This design was run with a modified .lib file in place of the original IHP SG13G2 PDK's. Gate delays, capacitances and power were changed (see the excerpt below), so these are not the results of the original IHP SG13G2. The PDK's .lef, .gds and wire RC files are unchanged.

`config.mk`:
```
export PLATFORM = ihp-sg13g2
export DESIGN_NAME = multicycle_ctrl_fsm
export DESIGN_NICKNAME = d
export VERILOG_FILES = /design/src/rtl/mccpu_pkg.sv /design/src/rtl/mccpu_ctrl_decode.sv /design/src/rtl/multicycle_ctrl_fsm.sv
export SDC_FILE = /design/constraint.sdc
export NUM_CORES = 1
export LEC_CHECK = 0
export BUFFER_PORTS_ARGS = -buffer_cell sg13g2_buf_1
export CORE_AREA = 22 22 85 88
export CTS_BUF_LIST = sg13g2_buf_4
export CTS_CLUSTER_DIAMETER = 80
export DETAILED_ROUTE_END_ITERATION = 16
export DIE_AREA = 0 0 107 110
export LIB_FILES = /design/modified/sg13g2_stdcell_typ_1p20V_25C.lib
export PLACE_DENSITY_LB_ADDON = 0.2
export SKIP_CTS_REPAIR_TIMING = 1
export SLEW_MARGIN = 30
export SYNTH_ARGS = -nofsm -noshare
export SYNTH_HDL_FRONTEND = slang
export SYNTH_HIERARCHICAL = 1
export SYNTH_SLANG_ARGS = --single-unit
```
`constraint.sdc`:
```
create_clock -name clk -period 1.9 [get_ports clk]
set_input_delay 0.095 -clock clk [delete_from_list [all_inputs] [get_ports clk]]
set_output_delay 0.095 -clock clk [all_outputs]
set_load 0.02 [all_outputs]
```
`src/rtl/mccpu_pkg.sv`:
```
// Shared definitions for the multi-cycle MIPS control path: state encodings,
// opcodes, datapath mux select codes and the control word carried to the
// datapath. The datapath muxes and the control FSM both import this package.
package mccpu_pkg;

    // FSM state encodings
    localparam logic [3:0] S_IF    = 4'd0;
    localparam logic [3:0] S_ID    = 4'd1;
    localparam logic [3:0] S_MADDR = 4'd2;
    localparam logic [3:0] S_MRD   = 4'd3;
    localparam logic [3:0] S_WBL   = 4'd4;
    localparam logic [3:0] S_MWR   = 4'd5;
    localparam logic [3:0] S_EXR   = 4'd6;
    localparam logic [3:0] S_WBR   = 4'd7;
    localparam logic [3:0] S_BR    = 4'd8;
    localparam logic [3:0] S_JMP   = 4'd9;
    localparam logic [3:0] S_EXI   = 4'd10;
    localparam logic [3:0] S_WBI   = 4'd11;
    localparam logic [3:0] S_TRAP  = 4'd12;

    // Opcodes
    localparam logic [5:0] OP_RTYPE = 6'h00;
    localparam logic [5:0] OP_J     = 6'h02;
    localparam logic [5:0] OP_BEQ   = 6'h04;
    localparam logic [5:0] OP_ADDI  = 6'h08;
    localparam logic [5:0] OP_LW    = 6'h23;
    localparam logic [5:0] OP_SW    = 6'h2B;

    // ALU B operand select
    localparam logic [1:0] ALUB_REG   = 2'b00;
    localparam logic [1:0] ALUB_FOUR  = 2'b01;
    localparam logic [1:0] ALUB_IMM   = 2'b10;
    localparam logic [1:0] ALUB_IMMSH = 2'b11;

    // ALU operation
    localparam logic [1:0] ALUOP_ADD   = 2'b00;
    localparam logic [1:0] ALUOP_SUB   = 2'b01;
    localparam logic [1:0] ALUOP_FUNCT = 2'b10;

    // PC source select
    localparam logic [1:0] PCSRC_ALU    = 2'b00;
    localparam logic [1:0] PCSRC_ALUOUT = 2'b01;
    localparam logic [1:0] PCSRC_JUMP   = 2'b10;
    localparam logic [1:0] PCSRC_EXC    = 2'b11;

    // Datapath control word (the trap flag travels separately because it
    // only exists when the illegal-opcode trap is built in)
    typedef struct packed {
        logic       pc_write;
        logic       pc_write_cond;
        logic       iord;
        logic       mem_read;
        logic       mem_write;
        logic       ir_write;
        logic       mem_to_reg;
        logic       reg_dst;
        logic       reg_write;
        logic       alu_src_a;
        logic [1:0] alu_src_b;
        logic [1:0] alu_op;
        logic [1:0] pc_source;
    } ctrl_t;

endpackage

```
`src/rtl/mccpu_ctrl_decode.sv`:
```
// Combinational state -> control word decoder for the multi-cycle control FSM.
// Optional macro MCCPU_ILLEGAL_TRAP_EN adds the TRAP state decode and the
// exc_trap_o output.
module mccpu_ctrl_decode
    import mccpu_pkg::*;
#(
    parameter int ST_W = 4
) (
    input  logic [ST_W-1:0] state_i,
`ifdef MCCPU_ILLEGAL_TRAP_EN
    output logic            exc_trap_o,
`endif
    output ctrl_t           ctrl_o
);

    // Moore decode: every control bit is a function of the state alone
    always_comb begin
        ctrl_o = '0;
`ifdef MCCPU_ILLEGAL_TRAP_EN
        exc_trap_o = 1'b0;
`endif
        case (state_i)
            ST_W'(S_IF): begin
                ctrl_o.mem_read  = 1'b1;
                ctrl_o.ir_write  = 1'b1;
                ctrl_o.pc_write  = 1'b1;
                ctrl_o.alu_src_b = ALUB_FOUR;
            end
            ST_W'(S_ID): begin
                // branch target is precomputed while the opcode decodes
                ctrl_o.alu_src_b = ALUB_IMMSH;
            end
            ST_W'(S_MADDR), ST_W'(S_EXI): begin
                ctrl_o.alu_src_a = 1'b1;
                ctrl_o.alu_src_b = ALUB_IMM;
            end
            ST_W'(S_MRD): begin
                ctrl_o.mem_read = 1'b1;
                ctrl_o.iord     = 1'b1;
            end
            ST_W'(S_MWR): begin
                ctrl_o.mem_write = 1'b1;
                ctrl_o.iord      = 1'b1;
            end
            ST_W'(S_WBL): begin
                ctrl_o.reg_write  = 1'b1;
                ctrl_o.mem_to_reg = 1'b1;
            end
            ST_W'(S_EXR): begin
                ctrl_o.alu_src_a = 1'b1;
                ctrl_o.alu_op    = ALUOP_FUNCT;
            end
            ST_W'(S_WBR): begin
                ctrl_o.reg_write = 1'b1;
                ctrl_o.reg_dst   = 1'b1;
            end
            ST_W'(S_WBI): begin
                ctrl_o.reg_write = 1'b1;
            end
            ST_W'(S_BR): begin
                ctrl_o.alu_src_a     = 1'b1;
                ctrl_o.alu_op        = ALUOP_SUB;
                ctrl_o.pc_write_cond = 1'b1;
                ctrl_o.pc_source     = PCSRC_ALUOUT;
            end
            ST_W'(S_JMP): begin
                ctrl_o.pc_write  = 1'b1;
                ctrl_o.pc_source = PCSRC_JUMP;
            end
`ifdef MCCPU_ILLEGAL_TRAP_EN
            ST_W'(S_TRAP): begin
                ctrl_o.pc_write  = 1'b1;
                ctrl_o.pc_source = PCSRC_EXC;
                exc_trap_o       = 1'b1;
            end
`endif
            default: ;
        endcase
    end

endmodule

```
`src/rtl/multicycle_ctrl_fsm.sv`:
```
// Main control FSM of the multi-cycle MIPS CPU: holds the state register and
// next-state logic; the control word is decoded from state by
// mccpu_ctrl_decode. All controls are held at 0 while reset is high.
// Optional macro MCCPU_ILLEGAL_TRAP_EN: undefined opcodes go to TRAP and the
// ExcTrap port is present; otherwise they fall back to IF as a NOP.
module multicycle_ctrl_fsm
    import mccpu_pkg::*;
#(
    parameter int OP_W = 6,
    parameter int ST_W = 4
) (
    input  logic            clk,
    input  logic            reset,
    input  logic [OP_W-1:0] OpCode,
    output logic            PCWrite,
    output logic            PCWriteCond,
    output logic            IorD,
    output logic            MemRead,
    output logic            MemWrite,
    output logic            IRWrite,
    output logic            MemtoReg,
    output logic            RegDst,
    output logic            RegWrite,
    output logic            ALUSrcA,
    output logic [1:0]      ALUSrcB,
    output logic [1:0]      ALUOp,
    output logic [1:0]      PCSource,
`ifdef MCCPU_ILLEGAL_TRAP_EN
    output logic            ExcTrap,
`endif
    output logic [ST_W-1:0] State
);

    logic [ST_W-1:0] state_q, state_d;
    ctrl_t           ctrl_raw, ctrl;

    // Next-state: one cycle per state; OpCode is stable from ID onward
    always_comb begin
        state_d = ST_W'(S_IF);
        case (state_q)
            ST_W'(S_IF): state_d = ST_W'(S_ID);
            ST_W'(S_ID): begin
                case (OpCode)
                    OP_W'(OP_LW),
                    OP_W'(OP_SW):    state_d = ST_W'(S_MADDR);
                    OP_W'(OP_RTYPE): state_d = ST_W'(S_EXR);
                    OP_W'(OP_ADDI):  state_d = ST_W'(S_EXI);
                    OP_W'(OP_BEQ):   state_d = ST_W'(S_BR);
                    OP_W'(OP_J):     state_d = ST_W'(S_JMP);
`ifdef MCCPU_ILLEGAL_TRAP_EN
                    default:         state_d = ST_W'(S_TRAP);
`else
                    default:         state_d = ST_W'(S_IF);
`endif
                endcase
            end
            ST_W'(S_MADDR): state_d = (OpCode == OP_W'(OP_LW)) ? ST_W'(S_MRD)
                                                              : ST_W'(S_MWR);
            ST_W'(S_MRD):   state_d = ST_W'(S_WBL);
            ST_W'(S_EXR):   state_d = ST_W'(S_WBR);
            ST_W'(S_EXI):   state_d = ST_W'(S_WBI);
            // final states, TRAP and unused encodings all return to fetch
            default:        state_d = ST_W'(S_IF);
        endcase
    end

    // State register with synchronous reset; reset aborts any instruction
    always_ff @(posedge clk) begin
        if (reset) state_q <= ST_W'(S_IF);
        else       state_q <= state_d;
    end

`ifdef MCCPU_ILLEGAL_TRAP_EN
    logic exc_trap_raw;
`endif

    mccpu_ctrl_decode #(.ST_W(ST_W)) u_decode (
        .state_i    (state_q),
`ifdef MCCPU_ILLEGAL_TRAP_EN
        .exc_trap_o (exc_trap_raw),
`endif
        .ctrl_o     (ctrl_raw)
    );

    // Squash every enable while reset is high so nothing writes during reset
    always_comb begin
        ctrl = reset ? '0 : ctrl_raw;
    end

    assign PCWrite     = ctrl.pc_write;
    assign PCWriteCond = ctrl.pc_write_cond;
    assign IorD        = ctrl.iord;
    assign MemRead     = ctrl.mem_read;
    assign MemWrite    = ctrl.mem_write;
    assign IRWrite     = ctrl.ir_write;
    assign MemtoReg    = ctrl.mem_to_reg;
    assign RegDst      = ctrl.reg_dst;
    assign RegWrite    = ctrl.reg_write;
    assign ALUSrcA     = ctrl.alu_src_a;
    assign ALUSrcB     = ctrl.alu_src_b;
    assign ALUOp       = ctrl.alu_op;
    assign PCSource    = ctrl.pc_source;
`ifdef MCCPU_ILLEGAL_TRAP_EN
    assign ExcTrap     = exc_trap_raw & ~reset;
`endif
    assign State       = state_q;

endmodule

```
`ihp-sg13g2_excerpts/config.mk`:
```
# Excerpt of ihp-sg13g2/config.mk
# A value set with ?= is a default, which the design's own settings replace.
export DONT_USE_CELLS += \
sg13g2_lgcp_1 \
sg13g2_sighold \
sg13g2_slgcp_1 \
sg13g2_dfrbp_2
export MIN_ROUTING_LAYER    ?= Metal2
export MAX_ROUTING_LAYER    ?= Metal5
```
`ihp-sg13g2_excerpts/tech.lef`:
```
# Excerpt of ihp-sg13g2/lef/sg13g2_tech.lef
LAYER Metal2
  TYPE ROUTING ;
  DIRECTION VERTICAL ;
  PITCH 0.48 ;
  WIDTH 0.20 ;
END Metal2
LAYER Metal3
  TYPE ROUTING ;
  DIRECTION HORIZONTAL ;
  PITCH 0.42 ;
  WIDTH 0.20 ;
END Metal3
LAYER Metal4
  TYPE ROUTING ;
  DIRECTION VERTICAL ;
  PITCH 0.48 ;
  WIDTH 0.20 ;
END Metal4
LAYER Metal5
  TYPE ROUTING ;
  DIRECTION HORIZONTAL ;
  PITCH 0.42 ;
  WIDTH 0.20 ;
END Metal5
# Excerpt of ihp-sg13g2/lef/sg13g2_stdcell.lef
SITE CoreSite
  CLASS CORE ;
  SIZE 0.48 BY 3.78 ;
END CoreSite
```
`ihp-sg13g2_excerpts/setRC.tcl`:
```
# Excerpt of ihp-sg13g2/setRC.tcl
# kohm/um and pF/um, for estimates until the routed wires are extracted.
set_layer_rc -layer Metal2 -resistance 2.53519E-03 -capacitance 1.69121E-04
set_layer_rc -layer Metal3 -resistance 1.54329E-03 -capacitance 1.82832E-04
set_layer_rc -layer Metal4 -resistance 6.31424E-04 -capacitance 1.66454E-04
set_layer_rc -layer Metal5 -resistance 6.84051E-04 -capacitance 8.57431E-05
set_wire_rc -signal -resistance 2.07259E-03 -capacitance 1.73072E-04
set_wire_rc -clock -resistance 2.48603E-03 -capacitance 1.44812E-04
```
`ihp-sg13g2_excerpts/modified/cells.lib`:
```
/* modified .lib: these are not the original PDK's values */
/* Excerpt of the modified library that the flow read. It holds, for a selection of cell families,
   the type with the most instances after synthesis of the first run. Some cells of the worst setup
   path after synthesis of the first run are included. Some of that path's arcs have their delay
   table, with only the index points near the path's slews and loads. Further tables are examples,
   with their first few index points only. Everything else is left out. */
/* /design/modified/sg13g2_stdcell_typ_1p20V_25C.lib (modified) */
library (sg13g2_stdcell_typ_1p20V_25C) {
  delay_model : table_lookup;
  capacitive_load_unit (1,pf);
  leakage_power_unit : "1pW";
  time_unit : "1ns";
  voltage_unit : "1V";
  nom_voltage : 1.2;
  power_lut_template (POWER_7x7ds1) {
    variable_1 : input_transition_time;
    variable_2 : total_output_net_capacitance;
  }
  lu_table_template (TIMING_DELAY_7x7ds1) {
    variable_1 : input_net_transition;
    variable_2 : total_output_net_capacitance;
  }
  power_lut_template (passive_POWER_7x1ds1) {
    variable_1 : input_transition_time;
  }
  cell (sg13g2_a21oi_1) {
    area : 9.072;
    cell_leakage_power : 140.807;
    pin (Y) {
      direction : "output";
      function : "!((A1*A2)+B1)";
      timing () {
        related_pin : "A1";
        timing_sense : negative_unate;
        timing_type : combinational;
        cell_rise (TIMING_DELAY_7x7ds1) {
          index_1 ("0.0186, 0.0966");
          index_2 ("0.001, 0.0234, 0.039");
          values ( \
            "0.0436265, 0.166194, 0.249924", \
            "0.0675625, 0.196381, 0.280506" \
          );
        }
      }
    }
    pin (A1) {
      direction : "input";
      capacitance : 0.00346601;
    }
    pin (A2) {
      direction : "input";
      capacitance : 0.00350691;
    }
    pin (B1) {
      direction : "input";
      capacitance : 0.00331003;
    }
  }
  cell (sg13g2_and2_1) {
    area : 9.072;
    cell_leakage_power : 145.867;
    pin (X) {
      direction : "output";
      function : "(A*B)";
      timing () {
        related_pin : "A";
        timing_sense : positive_unate;
        timing_type : combinational;
        cell_rise (TIMING_DELAY_7x7ds1) {
          index_1 ("0.0186, 0.0966");
          index_2 ("0.001, 0.0234, 0.039");
          values ( \
            "0.0563529, 0.11482, 0.151967", \
            "0.0837141, 0.143008, 0.180091" \
          );
        }
      }
    }
    pin (A) {
      direction : "input";
      capacitance : 0.00305107;
    }
    pin (B) {
      direction : "input";
      capacitance : 0.00304334;
    }
  }
  cell (sg13g2_buf_1) {
    area : 7.2576;
    cell_leakage_power : 123.555;
    pin (X) {
      direction : "output";
      function : "A";
    }
    pin (A) {
      direction : "input";
      capacitance : 0.00221812;
    }
  }
  cell (sg13g2_buf_16) {
    area : 45.36;
    pin (X) {
      direction : "output";
      function : "A";
      timing () {
        related_pin : "A";
        timing_sense : positive_unate;
        timing_type : combinational;
        cell_fall (TIMING_DELAY_7x7ds1) {
          index_1 ("0.174, 0.3294, 0.6408");
          index_2 ("0.001, 0.3744");
          values ( \
            "0.104787, 0.163396", \
            "0.134662, 0.197338", \
            "0.175548, 0.245961" \
          );
        }
      }
    }
    pin (A) {
      direction : "input";
      capacitance : 0.0167089;
    }
  }
  cell (sg13g2_dfrbpq_1) {
    area : 48.9888;
    cell_leakage_power : 627.935;
    pin (Q) {
      direction : "output";
      function : "IQ";
      timing () {
        related_pin : "CLK";
        timing_sense : non_unate;
        timing_type : rising_edge;
        cell_fall (TIMING_DELAY_7x7ds1) {
          index_1 ("0.0186, 0.0966, 0.174");
          index_2 ("0.0234, 0.039, 0.0648");
          values ( \
            "0.255124, 0.297352, 0.367048", \
            "0.301161, 0.343556, 0.413215", \
            "0.331971, 0.374319, 0.443957" \
          );
        }
      }
    }
    pin (CLK) {
      direction : "input";
      capacitance : 0.0026312;
      internal_power () {
        rise_power (passive_POWER_7x1ds1) {
          index_1 ("0.0186, 0.0966, 0.174");
          values ( \
            "0.0154655, 0.0149247, 0.0149617" \
          );
        }
      }
    }
    pin (D) {
      direction : "input";
      capacitance : 0.00134864;
    }
    pin (RESET_B) {
      direction : "input";
      capacitance : 0.00483233;
    }
    ff (IQ,IQN) {
      clear : "RESET_B'";
      clocked_on : "CLK";
      next_state : "D";
    }
  }
  cell (sg13g2_inv_1) {
    area : 5.4432;
    cell_leakage_power : 53.5527;
    pin (Y) {
      direction : "output";
      function : "!(A)";
      timing () {
        related_pin : "A";
        timing_sense : negative_unate;
        timing_type : combinational;
        cell_rise (TIMING_DELAY_7x7ds1) {
          index_1 ("0.0186, 0.0966");
          index_2 ("0.001, 0.0234");
          values ( \
            "0.0246776, 0.101876", \
            "0.0478001, 0.152855" \
          );
        }
      }
    }
    pin (A) {
      direction : "input";
      capacitance : 0.00240866;
    }
  }
  cell (sg13g2_nand2_1) {
    area : 7.2576;
    cell_leakage_power : 105.619;
    pin (Y) {
      direction : "output";
      function : "!(A*B)";
    }
    pin (A) {
      direction : "input";
      capacitance : 0.00320338;
    }
    pin (B) {
      direction : "input";
      capacitance : 0.00330571;
    }
  }
  cell (sg13g2_nand2b_2) {
    area : 14.5152;
    pin (Y) {
      direction : "output";
      function : "!(!A_N*B)";
      timing () {
        related_pin : "A_N";
        timing_sense : positive_unate;
        timing_type : combinational;
        cell_fall (TIMING_DELAY_7x7ds1) {
          index_1 ("0.0186, 0.0966");
          index_2 ("0.001, 0.0468, 0.078");
          values ( \
            "0.0884243, 0.197645, 0.267723", \
            "0.128506, 0.237963, 0.308131" \
          );
        }
      }
    }
    pin (A_N) {
      direction : "input";
      capacitance : 0.00244164;
    }
    pin (B) {
      direction : "input";
      capacitance : 0.00623338;
    }
  }
  cell (sg13g2_nor2b_1) {
    area : 9.072;
    cell_leakage_power : 101.601;
    pin (Y) {
      direction : "output";
      function : "!(A+!B_N)";
      timing () {
        related_pin : "B_N";
        timing_sense : positive_unate;
        timing_type : combinational;
        cell_rise (TIMING_DELAY_7x7ds1) {
          index_1 ("0.0186, 0.0966");
          index_2 ("0.001, 0.0234, 0.039");
          values ( \
            "0.0754851, 0.213359, 0.307644", \
            "0.1107, 0.248834, 0.343409" \
          );
        }
      }
      internal_power () {
        related_pin : "B_N";
        rise_power (POWER_7x7ds1) {
          index_1 ("0.0186, 0.0966");
          index_2 ("0.001, 0.0234, 0.039");
          values ( \
            "0.00694169, 0.00720779, 0.00718879", \
            "0.00678318, 0.00712379, 0.00727283" \
          );
        }
      }
    }
    pin (A) {
      direction : "input";
      capacitance : 0.00230955;
    }
    pin (B_N) {
      direction : "input";
      capacitance : 0.00179008;
    }
  }
  cell (sg13g2_o21ai_1) {
    area : 9.072;
    cell_leakage_power : 98.7792;
    pin (Y) {
      direction : "output";
      function : "!((A1+A2)*B1)";
      timing () {
        related_pin : "A1";
        timing_sense : negative_unate;
        timing_type : combinational;
        cell_rise (TIMING_DELAY_7x7ds1) {
          index_1 ("0.0186, 0.0966, 0.174");
          index_2 ("0.001, 0.0234");
          values ( \
            "0.0728572, 0.243753", \
            "0.10393, 0.279075", \
            "0.124134, 0.309304" \
          );
        }
      }
      internal_power () {
        related_pin : "B1";
        rise_power (POWER_7x7ds1) {
          index_1 ("0.0186, 0.0966, 0.174");
          index_2 ("0.001, 0.0234");
          values ( \
            "0.00224398, 0.00292447", \
            "0.00204077, 0.00261173", \
            "0.00223724, 0.00242005" \
          );
        }
      }
    }
    pin (A1) {
      direction : "input";
      capacitance : 0.00354013;
    }
    pin (A2) {
      direction : "input";
      capacitance : 0.00350763;
    }
    pin (B1) {
      direction : "input";
      capacitance : 0.00337011;
    }
  }
  cell (sg13g2_or2_1) {
    area : 9.072;
    cell_leakage_power : 121.789;
    pin (X) {
      direction : "output";
      function : "(A+B)";
      timing () {
        related_pin : "A";
        timing_sense : positive_unate;
        timing_type : combinational;
        cell_rise (TIMING_DELAY_7x7ds1) {
          index_1 ("0.0186, 0.0966");
          index_2 ("0.001, 0.0234");
          values ( \
            "0.0749677, 0.162714", \
            "0.124395, 0.212837" \
          );
        }
      }
    }
    pin (A) {
      direction : "input";
      capacitance : 0.00283906;
    }
    pin (B) {
      direction : "input";
      capacitance : 0.00264169;
    }
  }
  cell (sg13g2_tiehi) {
    area : 7.2576;
    cell_leakage_power : 60.3887;
    pin (L_HI) {
      direction : "output";
      function : "1";
    }
  }
  cell (sg13g2_xor2_1) {
    area : 14.5152;
    cell_leakage_power : 153.398;
    pin (X) {
      direction : "output";
      function : "(A^B)";
      timing () {
        related_pin : "A";
        timing_sense : non_unate;
        timing_type : combinational;
        cell_rise (TIMING_DELAY_7x7ds1) {
          index_1 ("0.0186, 0.0966, 0.174");
          index_2 ("0.001, 0.0234, 0.039");
          values ( \
            "0.0475682, 0.15444, 0.227637", \
            "0.0707451, 0.181251, 0.254686", \
            "0.0849285, 0.20382, 0.27787" \
          );
        }
      }
    }
    pin (A) {
      direction : "input";
      capacitance : 0.00649216;
    }
    pin (B) {
      direction : "input";
      capacitance : 0.00580324;
    }
  }
}
```
# results with the modified .lib
* After elaboration in Yosys (flattened, before gate mapping)
Cells that the tools add are included.
Storage, ports and cells: register bits after elaboration 4, bits of input ports 8, output and inout port bits 20, word-level logic and storage cells 43
Cells by class: equality and inequality tests 16, muxes and demuxes 17, reduce and logical (&&, ||, !) cells 9
Operators with widths (number):
- 4-bit one-hot mux with 6 select lines | 1
- 4-bit one-hot mux with 5 select lines | 1
- 4-bit by 3-bit equality test with 1-bit output, second input constant | 4
- 4-bit equality test, second input constant | 4
- 16-bit 2-to-1 mux | 1
- 6-bit equality test, second input constant | 2
- 1-bit 2-to-1 mux | 10
- 2-bit OR reduction | 5
- 4-bit by 2-bit equality test with 1-bit output, second input constant | 2
- 2-bit one-hot mux with 2 select lines | 2
- 6-bit by 2-bit equality test with 1-bit output, second input constant | 1
- 6-bit by 3-bit equality test with 1-bit output, second input constant | 1
- 6-bit by 4-bit equality test with 1-bit output, second input constant | 1
- 6-bit logical NOT | 1
- 2-bit one-hot mux with 3 select lines | 1
- 4-bit by 1-bit equality test with 1-bit output, second input constant | 1
- 4-bit logical NOT | 1
- 4-bit OR reduction | 1
- 3-bit 2-to-1 mux | 1
- 3-bit OR reduction | 1

* Logic depth before layout (Yosys ltp)
Gate-level depths: netlist of the first run.
depth after elaboration 4, mapped depth 5

* Modules after synthesis
Netlist of the first run, hierarchy kept.
By module, submodules not included:
- multicycle_ctrl_fsm | instances 1, cells each 57, area an instance 700.4 um2
- mccpu_ctrl_decode | instances 1, cells each 33, area an instance 359.3 um2

* Worst setup path after synthesis of the first run
No wires, ideal clock.
path kind reg2out, start point register state_q[3] (netlist: State[3]), end point output port RegWrite, arrival 0.947 ns, slack 0.858 ns, stages on the path, launching flop included 6, cell sequence dfrbpq_1 > buf_16 > nand2b_2 > nor3_2 > or2_1 > nor2b_1
RTL lines:
- start: declaration | RTL line multicycle_ctrl_fsm.sv:34 | logic [ST_W-1:0] state_q, state_d;
- start signal: assignment | RTL line multicycle_ctrl_fsm.sv:69 | if (reset) state_q <= ST_W'(S_IF);
- start signal: assignment | RTL line multicycle_ctrl_fsm.sv:70 | else state_q <= state_d;
- end: declaration | RTL line multicycle_ctrl_fsm.sv:23 | output logic RegWrite,

* Use of the excerpt's cells after synthesis of the first run
Cells by type:
- nor2b_1 | number 17, area 154.2 um2
- o21ai_1 | number 6, area 54.4 um2
- buf_1 | number 5, area 36.3 um2
- nand2_1 | number 5, area 36.3 um2
- dfrbpq_1 | number 4, area 196.0 um2
- a21oi_1 | number 4, area 36.3 um2
- or2_1 | number 4, area 36.3 um2
- inv_1 | number 4, area 21.8 um2
- xor2_1 | number 3, area 43.5 um2
- buf_16 | number 1, area 45.4 um2
- nand2b_2 | number 1, area 14.5 um2
- and2_1 | number 1, area 9.1 um2
- tiehi | number 1, area 7.3 um2
- other types (13) | number 34, area 368.3 um2
- total | number 90, area 1059.6 um2

* Cell delays on the worst setup path before layout of the first run
No wires, ideal clock.
Start of the path: path kind reg2out, launch clock arrival 0.0000 ns
Arc by arc:
- dfrbpq_1 | pins CLK to Q, edge in and out rise to fall, input transition 0.0000 ns, fanout 6, load 0.0492 pF, cell delay 0.3140 ns, output arrival 0.3140 ns
- buf_16 | pins A to X, edge in and out fall to fall, input transition 0.1898 ns, fanout 10, load 0.0298 pF, cell delay 0.1124 ns, output arrival 0.4264 ns
- nand2b_2 | pins A_N to Y, edge in and out fall to fall, input transition 0.0241 ns, fanout 5, load 0.0148 pF, cell delay 0.1242 ns, output arrival 0.5505 ns
- nor3_2 | pins C to Y, edge in and out fall to rise, input transition 0.0617 ns, fanout 2, load 0.0046 pF, cell delay 0.0797 ns, output arrival 0.6302 ns
- or2_1 | pins A to X, edge in and out rise to rise, input transition 0.0847 ns, fanout 1, load 0.0018 pF, cell delay 0.1201 ns, output arrival 0.7503 ns
- nor2b_1 | pins B_N to Y, edge in and out rise to rise, input transition 0.0279 ns, fanout 1, load 0.0200 pF, cell delay 0.1966 ns, output arrival 0.9469 ns
End of the path: arrival 0.9469 ns, data required time 1.8050 ns, slack 0.8581 ns

# results with the modified .lib
==> flow_metrics.py, run 1 <==
metrics = {
    "status": {
        "status": "finished clean",
    },
    "sta": {
        "drv_fanout": 0,
        "skew_ns": 0.000433,
        "setup_viol": 0,
        "drv_slew": 0,
        "hold_violations": 0,
        "slew-limit-headroom_pct": 93.7,
        "clock.fmax_ghz": 0.817,
        "fin_crit_sh_pct": 64.4,
        "tightest_slew_ns": 0.157,
        "final.setup.tns_ns": 0,
        "grt_setup_unrepaired": "false",
        "setup_ws_ns": 0.676,
        "period_minus_slack_ns": 1.22,
    },
    "die": {
        "core-area_mm2": 0.00404,
        "start_util_pct": 26.2,
        "die_w_um": 107,
        "ioPinCount": 28,
        "die_h_um": 110,
        "die_area_mm2": 0.0118,
        "num_rows": 17,
        "tapcell.inserted": 0,
    },
    "global_route": {
        "antenna_found_initial": 0,
        "grt_pass1_vias": 658,
        "grt_use_metal2_pct": 7.84,
        "busiest_layer": "Metal2",
        "grt_max_degree": 9,
        "globalRoutemetal3Util_pct": 5.19,
        "grt_pass1_wl_um": 4060,
        "metal4_usage_pct": 0,
        "grtUsageTotal_pct": 3.19,
        "globalRoute.totalOverflow": 0,
    },
    "cts": {
        "clk_pin_slew_worst_paths_ns": 0.02,
        "cts_sinks": 4,
        "tritoncts": "built",
        "insertion_delay_ns": 0.13,
        "cts_buffers": 3,
        "cts-htree-levels": 1,
        "cts.path.max_buffers": 2,
        "cts_root_buf": "buf_4",
    },
    "synthesis": {
        "ys.flop_type": "dfrbpq_1",
        "synth_top_area_share_pct": 18.5,
        "synth_compound_area_share_pct": 9.93,
        "synthXorXnorAreaFrac_pct": 5.48,
        "netlist_instances": 90,
        "post_synth.cell_area_avg_um2": 11.8,
        "synth_area_leaders": "dfrbpq_1, nor2b_1, nor3_1",
        "synth.yosys.seq_area_share_pct": 18.5,
        "synthMuxAreaShare_pct": 0,
        "synth_cell_types": 26,
        "yosys.area.top_type": "dfrbpq_1",
        "yosysWarnings": 4,
        "synth_most_common_cell": "nor2b_1",
        "synthTopCellsByCount": "nor2b_1, nor3_1, nor2_1, o21ai_1",
        "synth_comb_area_leader": "simple AND/OR/NAND/NOR gates",
        "synth-simple-area-share_pct": 52.6,
        "syn_area_mm2": 0.00106,
        "ys_ff_latch": 4,
    },
    "placed_design": {
        "post_dp_cell_area_mm2": 0.00124,
        "gp_congestion": 0.499,
        "dpl.hpwl_um": 2220,
        "io_buffers": 27,
        "dpl_worst_slack_ns": 0.813,
    },
    "layout": {
        "final_core_util_pct": 31.7,
        "largest_reg_flops": 4,
        "area_growth_pct": 20.7,
        "fin_nets": 135,
        "drive_gt1_share_pct": 6.40,
        "antennaDiodeCount": 0,
        "finish.instance_area_mm2": 0.00128,
    },
    "drt": {
        "drtAntennaViolNets": 0,
        "firstDrtPassIters": 4,
        "drcViolationCount": 0,
        "viasPerCell": 5.19,
        "wl_per_cell_um": 20.8,
        "via_count": 649,
        "drtIter0Drc": 39,
        "totalWireLength_um": 2600,
    },
    "power": {
        "power_density_mw_per_mm2": 246,
        "p_leak_nw": 177,
        "peakVddDrop_v": 0.00331,
        "p_total_mw": 0.315,
    },
    "critical_path": {
        "cpPeakStageDelay_ns": 0.27,
        "crit_arrival_ns": 1.13,
        "startpoint": "State[0]$_SDFF_PP0_",
        "cp_data_required_time_ns": 1.80,
        "critPathKind": "reg2out",
        "worstPathMaxFanout": 8,
        "cp_slowest_cell": "dfrbpq_1",
        "start_kind": "register",
        "crit_top_cell": "buf_1",
        "cp-end-kind": "output pin",
        "crit_family": "buffers and inverters",
        "r2r-start": "State[3]$_SDFF_PP0_",
        "path_buf_inv": 3,
        "cp_cell_sequence": "buf_1 > buf_1 > nand2_1 > a21oi_1 > or2_1 > nor2b_1 > buf_1",
    },
    "min_path": {
        "holdCritStartpoint": "reset",
        "min_path_type": "in2reg",
    },
    "run": {
        "drv_cap": 0,
    },
}
## cells by family after synthesis
family	after synthesis
AO/OA/AOI/OAI	11
XOR/XNOR	4
buffers and inverters	12
flip-flops	4
other	1
AND/OR/NAND/NOR	58
## cell type report
| class | instances | area, µm² |
|---|---|---|
| Tie cell | 4 | 29.0 |
| Sequential cell | 4 | 196 |
| Clock buffer | 3 | 43.5 |
| Inverter | 4 | 21.8 |
| Multi-Input combinational cell | 73 | 720 |
| Fill cell | 302 | 2760 |
| Timing Repair Buffer | 37 | 269 |
## power by group
part / switching (mW) / total (mW) / internal, mW
Clock: 0.0244 / 0.0916 / 0.0671
Sequential: 0.00155 / 0.165 / 0.163
Combinational: 0.0300 / 0.0588 / 0.0288
## per-layer routing
| metal | wire (µm) | vias up |
|---|---|---|
| Metal2 | 1360 | 282 |
| Metal4 | 0 | 0 |
| Metal1 | - | 367 |
| Metal3 | 1240 | 0 |
| Metal5 | 0 | - |
## path summary, 6_finish.rpt
check | endpoint | slack [ns] | cells after the start
worst max-delay path | RegWrite | 0.68 | 7
worst min-delay path | State[0]$_SDFF_PP0_ | 0.18 | 2
worst max register to register | State[1]$_SDFF_PP0_ | 0.88 | 5
worst min register to register | State[0]$_SDFF_PP0_ | 0.43 | 3
## layout by cell type (no fill, tap or decap), types with 2 or more instances in the layout
cell type,instances
dfrbpq_1,4
nand3_1,2
a21oi_1,4
nor3_1,9
xor2_1,3
or2_1,4
nor2_1,6
inv_1,4
tiehi,4
o21ai_1,6
buf_4,3
nor4_1,2
nor3_2,3
nand2_1,5
nand2b_1,4
nand4_1,2
buf_1,37
nor2b_1,17
## metrics by stage
stage	hold slack (ns)	instances
2_1_floorplan	0.189	93
3_5_place_dp	0.322	122
3_3_place_gp	0.334	122
5_1_grt	0.209	125
6_report	0.177	125
4_1_cts	0.184	125
Power figures use the tool's default switching activity.
==> inputs of run 2 (changes only) <==
Settings changed: ABC_AREA set to 1.
Clock period 1.9 ns to 1.1 ns, I/O delays scaled along.
# results with the modified .lib
==> flow_metrics.py, run 2 <==
metrics = {
    "critical_path": {
        "cp-end-kind": "output pin",
        "cp_data_required_time_ns": 1.04,
        "cp_cell_sequence": "buf_2 > inv_4 > nor2_2 > nand3_1 > inv_1 > nor2b_1 > buf_2",
        "start_kind": "register",
        "worstPathMaxFanout": 4,
        "critPathKind": "reg2out",
        "cpPeakStageDelay_ns": 0.22,
        "crit_family": "simple AND/OR/NAND/NOR gates",
        "crit_arrival_ns": 0.97,
        "path_buf_inv": 4,
        "crit_top_cell": "buf_2",
        "cp_slowest_cell": "dfrbpq_2",
    },
    "layout": {
        "largest_reg_flops": 4,
        "drive_gt1_share_pct": 22.9,
        "layout_common_cells": "buf_1, nor2b_1, nor2_1, inv_1, nand2_1",
        "multi_input_area_um2": 824,
        "fin_nets": 163,
        "fillCellCount": 295,
        "fin_cells": 153,
        "antennaDiodeCount": 0,
        "layout_commonest_cell": "buf_1",
        "final_core_util_pct": 36.8,
        "area_growth_pct": 28.0,
        "seq_area_um2": 203,
    },
    "die": {
        "start_util_pct": 28.7,
        "core-area_mm2": 0.00404,
        "die_h_um": 110,
        "die_w_um": 107,
        "ioPinCount": 28,
        "die_area_mm2": 0.0118,
        "num_rows": 17,
        "tapcell.inserted": 0,
    },
    "drt": {
        "dr_wl_metal4_um": 4,
        "drtIter0Drc": 33,
        "routed-wl-metal3_um": 1240,
        "wl_per_cell_um": 17.8,
        "viasPerCell": 4.87,
        "totalWireLength_um": 2720,
        "firstDrtPassIters": 4,
        "drtAntennaViolNets": 0,
        "drcViolationCount": 0,
        "via_count": 745,
        "drt-metal2-wl_um": 1480,
    },
    "global_route": {
        "grtUsageTotal_pct": 3.40,
        "grt_max_degree": 9,
        "antenna_found_initial": 0,
        "grt_pass1_wl_um": 4450,
        "globalRoute.totalOverflow": 0,
        "grt_pass1_vias": 770,
    },
    "sta": {
        "fin_crit_sh_pct": 93.1,
        "holdWs_ns": 0.175,
        "period_minus_slack_ns": 1.02,
        "hold_violations": 0,
        "slew-limit-headroom_pct": 95.0,
        "skew_ns": 0.00195,
        "drv_fanout": 0,
        "setup_viol": 0,
        "final.setup.tns_ns": 0,
        "clock.fmax_ghz": 0.977,
        "drv_slew": 0,
        "setup_ws_ns": 0.0762,
        "tightest_slew_ns": 0.125,
    },
    "synthesis": {
        "synth_most_common_cell": "nor2b_1",
        "netlist_instances": 115,
        "synth_cell_types": 20,
        "synth.yosys.seq_area_share_pct": 16.9,
        "synth_top_area_share_pct": 16.9,
        "syn_area_mm2": 0.00116,
        "ys.flop_type": "dfrbpq_1",
        "yosysWarnings": 4,
        "ys_ff_latch": 4,
        "post_synth.cell_area_avg_um2": 10.1,
        "synthTopCellsByCount": "nor2b_1, nor2_1, inv_1, nand2_1, nor2_2",
        "synth_area_leaders": "dfrbpq_1, nor2b_1, nor2_1",
        "yosys.area.top_type": "dfrbpq_1",
    },
    "cts": {
        "cts_buffers": 3,
        "tritoncts": "built",
        "insertion_delay_ns": 0.13,
        "clk_pin_slew_worst_paths_ns": 0.02,
        "cts_root_buf": "buf_4",
        "cts.path.max_buffers": 2,
        "cts-htree-levels": 1,
        "cts_sinks": 4,
    },
    "power": {
        "p_clk_share_pct": 27.9,
        "peakVddDrop_v": 0.00656,
        "p_sw_mw": 0.102,
        "p_int_mw": 0.454,
        "swShare_pct": 18.3,
        "power_frac_comb_pct": 19.9,
        "power_frac_seq_pct": 52.1,
        "p_leak_nw": 166,
        "power_density_mw_per_mm2": 374,
    },
    "placed_design": {
        "gp_congestion": 0.518,
        "dpl_worst_slack_ns": 0.0574,
        "io_buffers": 27,
        "dpl.hpwl_um": 2400,
        "place_inst": 148,
    },
    "min_path": {
        "min_path_type": "in2reg",
    },
    "run": {
        "drv_cap": 0,
    },
    "status": {
        "status": "finished clean",
    },
}
run 2: worst register-to-register path, stage delays in order (launching register included):
cell      delay [ns]
dfrbpq_2        0.22
buf_1           0.09
nor2_2          0.07
nand2_1         0.07
nor2_1          0.09
nor2b_1         0.12
nor2b_1         0.04
nor2b_1         0.05
run 2: logic make-up (layout without fill, tap and decap cells):
| kind of cell | count (synthesis) | in the layout | share of synthesized area [%] |
|---|---|---|---|
| DFF | 4 | 4 | 16.9 |
| other | 1 | 4 | 0.625 |
| xor gates and xnor gates | 1 | 1 | 1.25 |
| AOI/OAI and AO/OA | 8 | 8 | 6.25 |
| buffers and inverters | 22 | 57 | 12.2 |
| and+or+nand+nor | 79 | 79 | 62.8 |
run 2: per-layer routing:
layer,GRT usage [%],share of wire [%]
Metal2,8.91,54
Metal3,5.10,45
Metal4,0,0.15
Metal5,0,0
run 2: final timing paths:
kind	startpoint	cells after the start	slack, ns	end
min	reset	3	0.18	State[3]$_SDFF_PP0_
max reg2reg	State[2]$_SDFF_PP0_	7	0.21	State[3]$_SDFF_PP0_
min reg2reg	State[3]$_SDFF_PP0_	3	0.51	State[2]$_SDFF_PP0_
max	State[2]$_SDFF_PP0_	7	0.08	ALUOp[1]
run 2: cell type report:
type | count | area share (%)
multi-input combinational | 88 | 55.4
timing repair buffer | 35 | 17.9
sequential | 4 | 13.7
inverter | 19 | 8.06
clock buffer | 3 | 2.93
tie | 4 | 1.95
run 2: power groups by stage:
stage | clock, mW | sequential (mW) | combinational, mW
global placement | 0 | 0.290 | 0.109
global route | 0.166 | 0.291 | 0.124
floorplan | 0 | 0.293 | 0.0715
detailed placement | 0 | 0.290 | 0.110
CTS | 0.157 | 0.288 | 0.110
finish | 0.155 | 0.290 | 0.111
run 2: per-stage QoR:
stage | power, mW | area (µm²)
finish | 0.556 | 1490
global route | 0.581 | 1490
CTS | 0.556 | 1450
detailed placement | 0.400 | 1400
global placement | 0.399 | 1400
floorplan | 0.364 | 1180
==> inputs of run 3 (changes only) <==
Settings changed: SLEW_MARGIN 30 to 20, SYNTH_HIERARCHICAL 1 to not set.
# results with the modified .lib
==> flow_metrics.py, run 3 <==
metrics = {
    "status": {
        "status": "finished clean",
    },
    "sta": {
        "tightest_slew_ns": 0.179,
        "setup_viol": 0,
        "fin_crit_sh_pct": 92.9,
        "period_minus_slack_ns": 1.02,
        "setup_ws_ns": 0.0781,
        "clock.fmax_ghz": 0.979,
        "holdWs_ns": 0.177,
        "drv_fanout": 0,
        "grt_setup_unrepaired": "false",
        "hold_violations": 0,
        "drv_slew": 0,
        "slew-limit-headroom_pct": 92.9,
        "final.setup.tns_ns": 0,
        "skew_ns": 0.000437,
    },
    "layout": {
        "fin_nets": 132,
        "finish.instance_area_mm2": 0.00115,
        "largest_reg_flops": 4,
        "fin_cells": 122,
        "antennaDiodeCount": 0,
        "layout_common_cells": "buf_1, inv_1, nor2_1, nand2_1, a21oi_1",
        "drive_gt1_share_pct": 18.0,
        "area_growth_pct": 33.4,
        "layout_commonest_cell": "buf_1",
        "final_core_util_pct": 28.5,
    },
    "die": {
        "core-area_mm2": 0.00404,
        "ioPinCount": 28,
        "tapcell.inserted": 0,
        "start_util_pct": 21.4,
        "die_area_mm2": 0.0118,
        "num_rows": 17,
        "die_w_um": 107,
        "die_h_um": 110,
    },
    "placed_design": {
        "post_dp_cell_area_mm2": 0.00109,
        "dpl.hpwl_um": 2130,
        "gp_congestion": 0.490,
        "dpl_worst_slack_ns": 0.111,
        "place_inst": 118,
        "io_buffers": 27,
    },
    "critical_path": {
        "cp-end-kind": "output pin",
        "crit_top_cell": "nor2_2",
        "rrSetupSlack_ns": 0.19,
        "cp_data_required_time_ns": 1.04,
        "cp_cell_sequence": "nor2_2 > inv_2 > nor2_2 > inv_2 > nor2_2 > or2_1 > buf_1",
        "cpPeakStageDelay_ns": 0.24,
        "cp_slowest_cell": "dfrbpq_2",
        "critPathKind": "reg2out",
        "ff2ff_path_depth": 6,
        "r2r-end": "State[2]$_SDFF_PP0_",
        "path_buf_inv": 3,
        "crit_arrival_ns": 0.97,
        "worstPathMaxFanout": 5,
        "crit_family": "simple AND/OR/NAND/NOR gates",
        "r2r-start": "State[1]$_SDFF_PP0_",
        "start_kind": "register",
    },
    "power": {
        "p_clk_share_pct": 29.5,
        "power_frac_seq_pct": 55.4,
        "p_int_mw": 0.428,
        "p_total_mw": 0.514,
        "power_density_mw_per_mm2": 446,
        "p_sw_mw": 0.0854,
        "swShare_pct": 16.6,
        "power_frac_comb_pct": 15.1,
        "p_leak_nw": 187,
        "peakVddDrop_v": 0.00482,
    },
    "global_route": {
        "grt_pass1_wl_um": 3900,
        "grtUsageTotal_pct": 3.10,
        "metal4_usage_pct": 0,
        "globalRoute.totalOverflow": 0,
        "antenna_found_initial": 0,
        "globalRoutemetal3Util_pct": 4.17,
        "grt_max_degree": 7,
        "grt_pass1_vias": 625,
        "grt_use_metal2_pct": 8.74,
        "busiest_layer": "Metal2",
    },
    "drt": {
        "totalWireLength_um": 2350,
        "viasPerCell": 4.71,
        "wl_per_cell_um": 19.2,
        "firstDrtPassIters": 4,
        "drtAntennaViolNets": 0,
        "drcViolationCount": 0,
        "via_count": 575,
        "drtIter0Drc": 19,
    },
    "synthesis": {
        "synthTopCellsByCount": "inv_1, nor2_1, nand2_1",
        "ys_ff_latch": 4,
        "synth_area_leaders": "dfrbpq_1, nor2_1, inv_1",
        "netlist_instances": 87,
        "synth_cell_types": 19,
        "synth.yosys.seq_area_share_pct": 22.7,
        "synth_most_common_cell": "inv_1",
        "yosys.area.top_type": "dfrbpq_1",
        "yosysWarnings": 1,
        "synth_top_area_share_pct": 22.7,
        "post_synth.cell_area_avg_um2": 9.93,
        "syn_area_um2": 864,
        "ys.flop_type": "dfrbpq_1",
    },
    "run": {
        "drv_cap": 0,
    },
    "cts": {
        "cts-htree-levels": 1,
        "cts.path.max_buffers": 2,
        "cts_buffers": 3,
        "clk_pin_slew_worst_paths_ns": 0.02,
        "tritoncts": "built",
        "insertion_delay_ns": 0.13,
        "cts_root_buf": "buf_4",
        "cts_sinks": 4,
    },
    "min_path": {
        "hold_depth": 4,
        "min_path_type": "in2reg",
        "holdPathEnd": "State[3]$_SDFF_PP0_",
        "holdCritStartpoint": "OpCode[3]",
    },
}
-- run 3: worst max path at each step --
stage	start	end	slack (ns)	depth (start not counted)
final	State[3]$_SDFF_PP0_	PCWrite	0.08	7
after floorplan	State[0]$_SDFF_PP0_	PCWrite	0.08	5
after detailed placement	State[1]$_SDFF_PP0_	State[2]$_SDFF_PP0_	0.11	6
after global placement	State[1]$_SDFF_PP0_	State[2]$_SDFF_PP0_	0.11	6
after global routing	State[1]$_SDFF_PP0_	RegWrite	0.007	7
after CTS	State[2]$_SDFF_PP0_	PCWrite	0.03	7
-- run 3: layout make-up --
class / count / area [µm²]
repair buffers: 31 / 227
multi-input cells: 59 / 528
flip-flops and latches: 4 / 200
tie cells: 4 / 29.0
clock buffers: 3 / 43.5
inverters: 21 / 125
fillers: 306 / 2890
-- run 3: cells by family (layout without fill, tap and decap cells) --
kind of cell	count (synthesis)	in the layout	synth area share, %
simple gates	45	45	44.1
buf+inv	23	55	16.2
compound gates	13	13	14.5
flops	4	4	22.7
other cells	1	4	0.840
xor+xnor	1	1	1.68
-- run 3: metal layers --
| metal | wire, µm | part of all wire [%] | up-vias |
|---|---|---|---|
| Metal5 | 0 | 0 | - |
| Metal4 | 23 | 0.98 | 0 |
| Metal3 | 1040 | 44 | 4 |
| Metal2 | 1290 | 55 | 243 |
| Metal1 | - | - | 328 |
-- run 3: worst min-delay path, delay by kind of cell --
| kind | cells | cell delay [ns] |
|---|---|---|
| buf+inv | 1 | 0.06 |
| xor+xnor | 1 | 0.05 |
| simple gates | 1 | 0.05 |
| compound gates | 1 | 0.05 |
-- run 3: power groups by stage --
stage	Clock (mW)	Sequential (mW)	Combinational [mW]
4_1_cts	0.155	0.284	0.0782
3_3_place_gp	0	0.286	0.0774
3_5_place_dp	0	0.286	0.0779
2_1_floorplan	0	0.288	0.0474
5_1_grt	0.163	0.285	0.0880
6_report	0.152	0.285	0.0775
